===== config.mk =====
export PLATFORM = asap7
export DESIGN_NAME = spi_mosi_serializer
export DESIGN_NICKNAME = d
export VERILOG_FILES = /design/src/rtl/spi_mosi_serializer.sv
export SDC_FILE = /design/constraint.sdc
export NUM_CORES = 1
export LEC_CHECK = 0
export BUFFER_PORTS_ARGS = -buffer_cell BUFx2_ASAP7_75t_R
export CORE_ASPECT_RATIO = 0.9
export CORE_MARGIN = 0.5
export CORE_UTILIZATION = 44
export CORNER = BC
export CTS_BUF_LIST = BUFx8_ASAP7_75t_R
export CTS_CLUSTER_DIAMETER = 20
export DETAILED_ROUTE_END_ITERATION = 10
export SKIP_CTS_REPAIR_TIMING = 1
export SLEW_MARGIN = 10
export SYNTH_ARGS = -nofsm -noshare
export SYNTH_HDL_FRONTEND = slang
export SYNTH_SLANG_ARGS = --single-unit

===== constraint.sdc =====
# times in ps, capacitances in fF
create_clock -name clk -period 250 [get_ports clk]
set_clock_uncertainty 15 [all_clocks]
set_input_delay 25 -clock clk [delete_from_list [all_inputs] [get_ports clk]]
set_output_delay 25 -clock clk [all_outputs]
set_load 5 [all_outputs]

===== src/rtl/spi_mosi_serializer.sv =====
// SPI mode-0 master transmit engine: one-entry holding buffer feeding an MSB-first
// shifter with generated spi_clk and frame select. Back-to-back words run as a burst.
module spi_mosi_serializer #(
  parameter int W_DATA  = 8,
  parameter int CLK_DIV = 2
) (
  input  logic              clk,
  input  logic              rst,
  input  logic [W_DATA-1:0] load_data_i,
  input  logic              load_valid_i,
  input  logic              clr_overrun_i,
  output logic              tx_ready_o,
  output logic              busy_o,
  output logic              tx_done_o,
  output logic              overrun_o,
  output logic              spi_clk_o,
  output logic              spi_mosi_o,
  output logic              spi_cs_n_o
);

  localparam int HC_W = (CLK_DIV > 1) ? $clog2(CLK_DIV) : 1;
  localparam int BC_W = $clog2(W_DATA);
  localparam logic [HC_W-1:0] HC_MAX  = HC_W'(CLK_DIV - 1);
  localparam logic [BC_W-1:0] BC_LAST = BC_W'(W_DATA - 1);

  localparam logic [2:0] ST_IDLE    = 3'd0;
  localparam logic [2:0] ST_SETUP   = 3'd1;
  localparam logic [2:0] ST_SHIFT_H = 3'd2;
  localparam logic [2:0] ST_SHIFT_L = 3'd3;
  localparam logic [2:0] ST_HOLD    = 3'd4;

  logic [2:0]        state_q, state_d;
  logic [HC_W-1:0]   hc_q, hc_d;
  logic [W_DATA-1:0] buf_q, buf_d;
  logic              buf_full_q, buf_full_d;
  logic [W_DATA-1:0] shreg_q, shreg_d;
  logic [BC_W-1:0]   bit_cnt_q, bit_cnt_d;
  logic              tx_ready_q, tx_ready_d;
  logic              busy_q, busy_d;
  logic              tx_done_q, tx_done_d;
  logic              overrun_q, overrun_d;
  logic              sclk_q, sclk_d;
  logic              mosi_q, mosi_d;
  logic              cs_n_q, cs_n_d;
  logic              hc_end_s;
  logic              start_frame_s;

  // Next-state logic: holding buffer, overrun flag and the frame FSM.
  always_comb begin
    state_d       = state_q;
    hc_d          = hc_q;
    buf_d         = buf_q;
    buf_full_d    = buf_full_q;
    shreg_d       = shreg_q;
    bit_cnt_d     = bit_cnt_q;
    overrun_d     = overrun_q;
    sclk_d        = sclk_q;
    mosi_d        = mosi_q;
    cs_n_d        = cs_n_q;
    tx_done_d     = 1'b0;
    start_frame_s = 1'b0;
    hc_end_s      = (hc_q == HC_MAX);

    // Acceptance looks only at the registered ready flag, never at a same-cycle drain.
    if (load_valid_i && tx_ready_q) begin
      buf_d      = load_data_i;
      buf_full_d = 1'b1;
    end else begin
      buf_d      = buf_q;
    end

    if (load_valid_i && !tx_ready_q) begin
      overrun_d = 1'b1;
    end else if (clr_overrun_i) begin
      overrun_d = 1'b0;
    end else begin
      overrun_d = overrun_q;
    end

    case (state_q)
      ST_IDLE: begin
        hc_d   = {HC_W{1'b0}};
        sclk_d = 1'b0;
        cs_n_d = 1'b1;
        if (buf_full_q) begin
          start_frame_s = 1'b1;
        end else begin
          start_frame_s = 1'b0;
        end
      end
      ST_SETUP: begin
        if (hc_end_s) begin
          hc_d    = {HC_W{1'b0}};
          sclk_d  = 1'b1;
          state_d = ST_SHIFT_H;
        end else begin
          hc_d    = hc_q + HC_W'(1);
        end
      end
      ST_SHIFT_H: begin
        if (hc_end_s) begin
          hc_d   = {HC_W{1'b0}};
          sclk_d = 1'b0;
          if (bit_cnt_q == BC_LAST) begin
            tx_done_d = 1'b1;
            state_d   = ST_HOLD;
          end else begin
            shreg_d   = {shreg_q[W_DATA-2:0], 1'b0};
            mosi_d    = shreg_q[W_DATA-2];
            bit_cnt_d = bit_cnt_q + BC_W'(1);
            state_d   = ST_SHIFT_L;
          end
        end else begin
          hc_d = hc_q + HC_W'(1);
        end
      end
      ST_SHIFT_L: begin
        if (hc_end_s) begin
          hc_d    = {HC_W{1'b0}};
          sclk_d  = 1'b1;
          state_d = ST_SHIFT_H;
        end else begin
          hc_d    = hc_q + HC_W'(1);
        end
      end
      ST_HOLD: begin
        if (hc_end_s) begin
          hc_d = {HC_W{1'b0}};
          if (buf_full_q) begin
            start_frame_s = 1'b1;
          end else begin
            cs_n_d  = 1'b1;
            mosi_d  = 1'b0;
            state_d = ST_IDLE;
          end
        end else begin
          hc_d = hc_q + HC_W'(1);
        end
      end
      default: begin
        hc_d    = {HC_W{1'b0}};
        sclk_d  = 1'b0;
        cs_n_d  = 1'b1;
        mosi_d  = 1'b0;
        state_d = ST_IDLE;
      end
    endcase

    // Shared by IDLE and a burst continuation out of HOLD.
    if (start_frame_s) begin
      shreg_d    = buf_q;
      buf_full_d = 1'b0;
      bit_cnt_d  = {BC_W{1'b0}};
      cs_n_d     = 1'b0;
      mosi_d     = buf_q[W_DATA-1];
      hc_d       = {HC_W{1'b0}};
      state_d    = ST_SETUP;
    end else begin
      shreg_d    = shreg_d;
    end

    tx_ready_d = ~buf_full_d;
    busy_d     = (state_d != ST_IDLE);
  end

  // State and output registers.
  always_ff @(posedge clk or posedge rst) begin
    if (rst) begin
      state_q    <= ST_IDLE;
      hc_q       <= {HC_W{1'b0}};
      buf_q      <= {W_DATA{1'b0}};
      buf_full_q <= 1'b0;
      shreg_q    <= {W_DATA{1'b0}};
      bit_cnt_q  <= {BC_W{1'b0}};
      tx_ready_q <= 1'b1;
      busy_q     <= 1'b0;
      tx_done_q  <= 1'b0;
      overrun_q  <= 1'b0;
      sclk_q     <= 1'b0;
      mosi_q     <= 1'b0;
      cs_n_q     <= 1'b1;
    end else begin
      state_q    <= state_d;
      hc_q       <= hc_d;
      buf_q      <= buf_d;
      buf_full_q <= buf_full_d;
      shreg_q    <= shreg_d;
      bit_cnt_q  <= bit_cnt_d;
      tx_ready_q <= tx_ready_d;
      busy_q     <= busy_d;
      tx_done_q  <= tx_done_d;
      overrun_q  <= overrun_d;
      sclk_q     <= sclk_d;
      mosi_q     <= mosi_d;
      cs_n_q     <= cs_n_d;
    end
  end

  assign tx_ready_o = tx_ready_q;
  assign busy_o     = busy_q;
  assign tx_done_o  = tx_done_q;
  assign overrun_o  = overrun_q;
  assign spi_clk_o  = sclk_q;
  assign spi_mosi_o = mosi_q;
  assign spi_cs_n_o = cs_n_q;

endmodule


After elaboration in Yosys (flattened, before gate mapping)
Cells that the tools add are included.
{"block": "op_classes", "mux": 41, "reduce_logical": 16, "add_sub_neg": 2, "eq_ne": 14, "bitwise": 2}
{"cell": "$mux 3", "n": 10}
{"cell": "$mux 7", "n": 4}
{"cell": "$mux 1", "n": 22}
{"cell": "$ne 3x3->1 const B", "n": 4}
{"cell": "$pmux 3 s4", "n": 1}
{"cell": "$reduce_and 3->1", "n": 3}
{"cell": "$eq 3x2->1 const B", "n": 2}
{"cell": "$eq 3x3->1 const B", "n": 2}
{"cell": "$ne 2x1->1 const B", "n": 3}
{"cell": "$pmux 1 s3", "n": 2}
{"cell": "$reduce_bool 2->1", "n": 3}
{"cell": "$reduce_or 3->1", "n": 2}
{"cell": "$reduce_and 5->1", "n": 1}
{"cell": "$ne 2x2->1 const B", "n": 2}
{"cell": "$pmux 1 s2", "n": 2}
{"cell": "$reduce_or 4->1", "n": 1}
{"cell": "$add 3x1->3 const B", "n": 1}
{"cell": "$eq 3x1->1 const B", "n": 1}
{"cell": "$logic_not 3->1", "n": 1}
{"cell": "$reduce_bool 3->1", "n": 1}
{"cell": "$logic_and 1x1->1", "n": 2}
{"cell": "$not 1->1", "n": 2}
{"cell": "$reduce_or 2->1", "n": 1}
{"cell": "$add 1x1->1 const B", "n": 1}
{"cell": "$logic_not 1->1", "n": 1}
{"block": "word_totals", "elab_cells": 88, "reg_bits": 30}

Logic depth before layout (Yosys ltp)
Gate-level depths: netlist of run 1.
{"block": "logic_depth", "ltp_word": 6, "mapped_depth": 6}

Worst setup path after synthesis of run 1
No wires, ideal clock.
{"block": "synth_path", "path_kind": "reg2reg", "start": "reg state_q[1]", "end": "reg shreg_q[0]", "path_stages_with_launch": 6, "arrival_ps": 152.6, "path_slack_ps": 67.1, "t_required_ps": 219.7, "period_less_slack_ps": 182.9, "path_cell_list": "DFFASRHQNx1 -> AND2x2 -> OA211x2 -> BUFx2 -> OR3x1 -> OAI21x1"}
{"block": "synth_between", "elab_chain_len": 4}
{"item": "start, declared", "line_no": "32", "rtl": "logic [2:0] state_q, state_d;"}
{"item": "start signal, assigned", "line_no": "183", "rtl": "state_q <= state_d;"}
{"item": "$eq 3x3->1 / $logic_not 3->1 (equally long branches)", "line_no": "80", "rtl": "case (state_q)"}
{"item": "$pmux 1 s2", "line_no": "80"}
{"item": "$ne 2x2->1 (no source line) / $reduce_bool 2->1 (equally long branches)"}
{"item": "$reduce_and 3->1 (no source line)"}
{"item": "end signal, assigned", "line_no": "173", "rtl": "shreg_q <= {W_DATA{1'b0}};"}
{"item": "end signal, assigned", "line_no": "187", "rtl": "shreg_q <= shreg_d;"}
{"item": "end, declared", "line_no": "36", "rtl": "logic [W_DATA-1:0] shreg_q, shreg_d;"}
Several ways; a longest one is shown, not always the timed one.
A chain may end at the register's enable or synchronous reset.

Final worst setup path of run 1
{"block": "layout_path", "start": "reg hc_q (netlist: hc_end_s)", "end": "reg bit_cnt_q[0]"}
{"block": "layout_between", "elab_chain_len": 4}
{"item": "start, declared", "line_no": "33", "rtl": "logic [HC_W-1:0] hc_q, hc_d;"}
{"item": "start signal, assigned", "line_no": "170", "rtl": "hc_q <= {HC_W{1'b0}};"}
{"item": "$mux 1", "line_no": "127", "rtl": "if (hc_end_s) begin"}
{"item": "$pmux 1 s2", "line_no": "80"}
{"item": "$ne 2x2->1 (no source line) / $reduce_bool 2->1 (equally long branches)"}
{"item": "$reduce_and 3->1 (no source line)"}
{"item": "end signal, assigned", "line_no": "174", "rtl": "bit_cnt_q <= {BC_W{1'b0}};"}
{"item": "end signal, assigned", "line_no": "188", "rtl": "bit_cnt_q <= bit_cnt_d;"}
{"item": "end, declared", "line_no": "37", "rtl": "logic [BC_W-1:0] bit_cnt_q, bit_cnt_d;"}
Several ways; a longest one is shown, not always the timed one.

==> results of run 1 <==
[sequential cells by signal, summed over array words and instances (netlist names)]
name        flops
state_q         3
shreg_q         7
hc_end_s        1
overrun_o       1
tx_done_o       1
buf_full_q      1
bit_cnt_q       3
spi_mosi_o      1
buf_q           8
spi_cs_n_o      1
busy_o          1
tx_ready_o      1
spi_clk_o       1
[routing by layer]
metal / share of wire (%) / wire length, µm / track usage, %
M2: 42 / 149 / 16.6
M6: 0 / 0 / 0
M5: 2.8 / 10 / 2.06
M3: 48 / 170 / 14.1
M4: 6.8 / 24 / 2.87
M7: 0 / 0 / 0
[final timing paths]
kind                                      from      endpoint  slack (ps)  depth (start not counted)
worst max-delay path                  hc_end_s  bit_cnt_q[0]          46                          4
worst min-delay path            load_data_i[2]      buf_q[2]           1                          3
worst max register to register        hc_end_s  bit_cnt_q[0]          46                          4
worst min register to register        buf_q[0]    shreg_q[0]          25                          1
max in group asynchronous                  rst  bit_cnt_q[0]         161                          4
min in group asynchronous                  rst    buf_full_q           2                          3
[cell families after synthesis]
logic type / synth area share, %
compound gates: 20.4
xor+xnor: 0.756
buf+inv: 6.62
flops: 49.1
other cells: 0.189
simple gates: 22.9
[power breakdown]
group,switching (mW),internal (mW)
registers,0.0915,0.306
clock network,0.0606,0.0921
logic,0.230,0.224
[worst min-delay path, stage by stage]
cell,delay [ps]
BUFx2,10
BUFx2,12
OA21x2,15
[cells in the mapped netlist, types with 3 or more instances]
cell / n
DFFASRHQNx1: 30
AND3x1: 5
AO21x1: 4
NOR2x1: 9
OA21x2: 9
NAND2x1: 24
AOI21x1: 3
OR3x1: 6
AND2x2: 5
BUFx2: 3
OAI21x1: 3
INVx1: 16
AO31x2: 6
[through the flow]
step | setup WS (ps) | cell area (µm²) | util [%] | total power [mW] | hold WS (ps)
final | 46.2 | 28.4 | 55.7 | 1.01 | 1.09
after global routing | 43.5 | 28.4 | 55.7 | 1.04 | 0.512
after CTS | 47.1 | 27.6 | 54.1 | 1.00 | -10.9
after detailed placement | 49.1 | 26.6 | 52.2 | 0.850 | 25.0
after global placement | 51.3 | 26.6 | 52.2 | 0.845 | 24.3
after floorplan | 67.1 | 24.4 | - | 0.815 | 13.4
[layout make-up]
type / count / area, µm² / area share, %
multi-input combinational: 91 / 10.2 / 35.9
clock buffer: 5 / 0.875 / 3.08
tap: 50 / 1.46 / 5.13
inverter: 18 / 0.816 / 2.87
sequential: 30 / 11.4 / 40.0
tie: 30 / 1.31 / 4.62
timing repair buffer: 31 / 2.29 / 8.06
clock inverter: 2 / 0.0875 / 0.308
==> metrics, run 1 <==
Initial Utilization=45.3%; clk root buf=BUFx8; n_diodes=0; critical path arrival=210 ps; Worst setup EP type=flop; # fillers=about 270; I/O pins=19; largest net degree at the start of global routing=20; Synth area leaders=DFFASRHQNx1 (49%), NAND2x1 (9.1%), AO31x2 (6.0%); Finish-stage setup viols=0; f_max=just under 5000 MHz; kind of critical path=flop to flop; hpwl dp=around 260 µm; asr flop ratio synth=100%; Nets=219; vias=roughly 1,500; Tightest Hold Check Type=primary input to flop; CTS buffer count=5; global-route wire length before repair=around 620 µm; core box area=51.0 µm²; actual slew at the worst max-slew pin=103 ps; Avg WL per Cell=1.38 µm; area of the die=68.1 µm²; synthesis-to-layout area growth=22.7%; Total GRT Usage=around 7.3%; Die Wd=8.64 µm; gr ovfl total=0; TritonCTS clock tree=done; Syn Area/Cell=0.157 µm²; RSZ-0062 raised after global routing=no; share of layout cells above drive strength 1=30.4%; slew margin rel.=67.9%; Die Ht=7.88 µm; vias per cell=5.74; Worst setup SP type=flop; WP data required=256 ps; Crit-path slowest cell=DFFASRHQNx1; Clock Latency Late Sink=roughly 35 ps; Cell Chain, Critical Path=INVx2, AND5x2, XNOR2x1, AND2x4; Static Leak=12.9 nW; Buffers on Ports=18; clk slew on worst S/H paths=10 ps; clock tree sinks=30; post-route ant nets=0; fin crit period=204 ps; # rows=25; placed insts=about 240; Distinct cells, synth=32; post-synthesis sequential area ratio=49.1%; drt first pass iters=3; crit share post-route=roughly four fifths; H-tree levels=2; run status=completed; detailed router's first-iteration violation count=21; largest area contributor in the netlist=DFFASRHQNx1; setup TNS=0 ps; Worst Path Max Fanout=10; Slew Limit Fails=0; clock tree buffer depth=2; Total Wirelength=354 µm; final hold vios=0; maxcap violations=0; Syn Inst Count=147; flops & latches, synth=30; detailed-route DRC error count=0; Pwr per Cell Area=35,400 nW/µm²; Max IR drop VDD=5.52 mV; Synth Flop Type=DFFASRHQNx1; vias in the first global route=about 1,400; Synth Cell Area=23.1 µm²; most frequent cells in the layout=DFFASRHQNx1 (30), TIEHIx1 (30), BUFx2 (29); top cell family by delay on the critical path=flip-flops; top cell type's share of synthesized area=49.1%; Buffers & Inverters on Critical Path=1; max incr delay on CP=about 65 ps; YS warnings=1; Placer Congestion=0.495; post-route insts no fill=257
Note: power is estimated with default switching activity, not from simulation.
==> run 2: changes to the inputs <==
==> constraint.sdc (replaced) <==
# times in ps, capacitances in fF
create_clock -name clk -period 199 [get_ports clk]
set_clock_uncertainty 15 [all_clocks]
set_input_delay 19.9 -clock clk [delete_from_list [all_inputs] [get_ports clk]]
set_output_delay 19.9 -clock clk [all_outputs]
set_load 5 [all_outputs]
==> run 2 against run 1 <==
Effect of this change: clock-buffer cell count is 1 higher; setup slack worse by 40 ps; hold slack got worse by 2.9 ps; non-clock buffer count is 18 higher; cell count grew 7.4%; the run now ends with negative hold slack unresolved; combinational power is 38% higher; cell area increased by 5.6%; power increased by 33%; via count increased by 4.7%; utilization is 3.1 points higher.
==> metrics, run 2 (same netlist as run 1, synthesis figures left out) <==
run status=finished with violations (was completed); violated checks=negative hold slack; vias in the first global route=1,404 (was 1,397); Tightest Hold Check Type=primary input to async pin (was primary input to flop); Critical R2R Launch=bit_cnt_q[2] (was hc_end_s); critical path arrival=198 ps (was 210 ps); area of the multi-input gates=10.2 µm² (unchanged); vias=1,545 (was 1,475); Die Wd=8.64 µm (unchanged); TritonCTS clock tree=done (unchanged); share of layout cells above drive strength 1=36.7% (was 30.4%); Worst setup EP type=flop (unchanged); H-tree levels=2 (unchanged); detailed-route DRC error count=0 (unchanged); actual slew at the worst max-slew pin=106 ps (was 103 ps); Die Ht=7.88 µm (unchanged); largest net degree at the start of global routing=18 (was 20); final hold vios=11 (was 0); Static Leak=14.1 nW (was 12.9 nW); f_max=5200 MHz (was 4910 MHz); M2 WL=164 µm (was 149 µm); Worst R2R Path Depth=4 (unchanged); flop2flop setup slack=7 ps (was 46 ps); synthesis-to-layout area growth=29.7% (was 22.7%); Total GRT Usage=7.34% (was 7.31%); core box area=51.0 µm² (unchanged); setup TNS=0 ps (unchanged); M3 wire length=181 µm (was 170 µm); vias per cell=5.60 (was 5.74); clock tree sinks=30 (unchanged); Worst Path Max Fanout=6 (was 10); Max IR drop VDD=8.49 mV (was 5.52 mV); kind of critical path=flop to flop (unchanged); clock tree buffer depth=2 (unchanged); Initial Utilization=45.3% (unchanged); biggest regs=buf_q x8, shreg_q x7 (unchanged); placed insts=246 (was 239); CTS buffer count=5 (unchanged); global-route wire length before repair=623 µm (was 615 µm); Clock Latency Late Sink=35 ps (about the same); clk root buf=BUFx8 (unchanged); post-route insts no fill=276 (was 257); RSZ-0062 raised after global routing=no (unchanged); Avg WL per Cell=1.36 µm (was 1.38 µm); most common cell after layout, fill and taps aside=BUFx2; max FFs per register=8 (unchanged); worst hold slack=-1.86 ps (was 1.09 ps); WP data required=205 ps (was 256 ps); Pwr per Cell Area=44,500 nW/µm² (was 35,400 nW/µm²); Total Wirelength=376 µm (was 354 µm); I/O pins=19 (unchanged); drt first pass iters=3 (unchanged); Finish-stage setup viols=0 (unchanged); M4 Wirelength=19 µm (was 24 µm); post-route ant nets=0 (unchanged); Register Area=11.4 µm² (unchanged); crit path from=bit_cnt_q[2] (was hc_end_s); gr ovfl total=0 (unchanged); fin crit period=192 ps (was 204 ps); detailed router's first-iteration violation count=21 (unchanged); # fillers=264 (was 269); Placer Congestion=0.505 (was 0.495); # rows=25 (unchanged); slew margin rel.=66.9% (was 67.9%); n_diodes=0 (unchanged); Nets=237 (was 219); Slew Limit Fails=0 (unchanged); crit share post-route=96.7% (was 81.5%); Buffers on Ports=18 (unchanged); Reg with most FFs=buf_q (unchanged); Worst setup SP type=flop (unchanged); maxcap violations=0 (unchanged); clk slew on worst S/H paths=10 ps (about the same); hpwl dp=273 µm (was 257 µm); Power Total=1.34 mW (was 1.01 mW); area of the die=68.1 µm² (unchanged); most frequent cells in the layout=BUFx2 (40), DFFASRHQNx1 (30), TIEHIx1 (30) (was DFFASRHQNx1 (30), TIEHIx1 (30), BUFx2 (29))
-- run 2: layer usage --
| metal | global-route usage (%) | share of wire (%) |
|---|---|---|
| M2 | 17.7 | 44 |
| M7 | 0 | 0 |
| M3 | 13.5 | 48 |
| M4 | 2.03 | 5.1 |
| M5 | 2.73 | 2.7 |
| M6 | 0 | 0 |
-- run 2: cell type report --
cell class / count / area share, %
repair buffers: 49 / 12.3
flip-flops and latches: 30 / 37.9
tie cells: 30 / 4.37
multi-input cells: 91 / 34.0
inverters: 18 / 2.72
well taps: 50 / 4.86
clock buffers: 6 / 3.50
clock inverters: 2 / 0.340
-- run 2: power breakdown --
part	total (mW)	leakage [nW]	switching [mW]	internal [mW]
Clock	0.219	0.962	0.0808	0.138
Combinational	0.629	9.51	0.313	0.316
Sequential	0.487	3.58	0.103	0.384
-- run 2: worst paths after layout --
check	endpoint
max	shreg_q[1]
min	buf_q[7]
max reg2reg	shreg_q[1]
min reg2reg	shreg_q[0]
max in group asynchronous	spi_cs_n_o
min in group clk	buf_q[6]
-- run 2: critical path: stages (launching register included) --
cell and delay [ps]:
DFFASRHQNx1 52, NOR3x1 21, OR5x1 54, NAND2x1 18
AO31x2 17
-- run 2: through the flow --
| step | area, µm² | util (%) | worst slack, ps |
|---|---|---|---|
| 5_1_grt | 30.0 | 58.8 | 2.39 |
| 4_1_cts | 28.4 | 55.7 | 6.73 |
| 2_1_floorplan | 24.4 | - | 16.1 |
| 3_3_place_gp | 27.3 | 53.4 | 14.0 |
| 3_5_place_dp | 27.3 | 53.4 | 8.96 |
| 6_report | 30.0 | 58.8 | 6.52 |
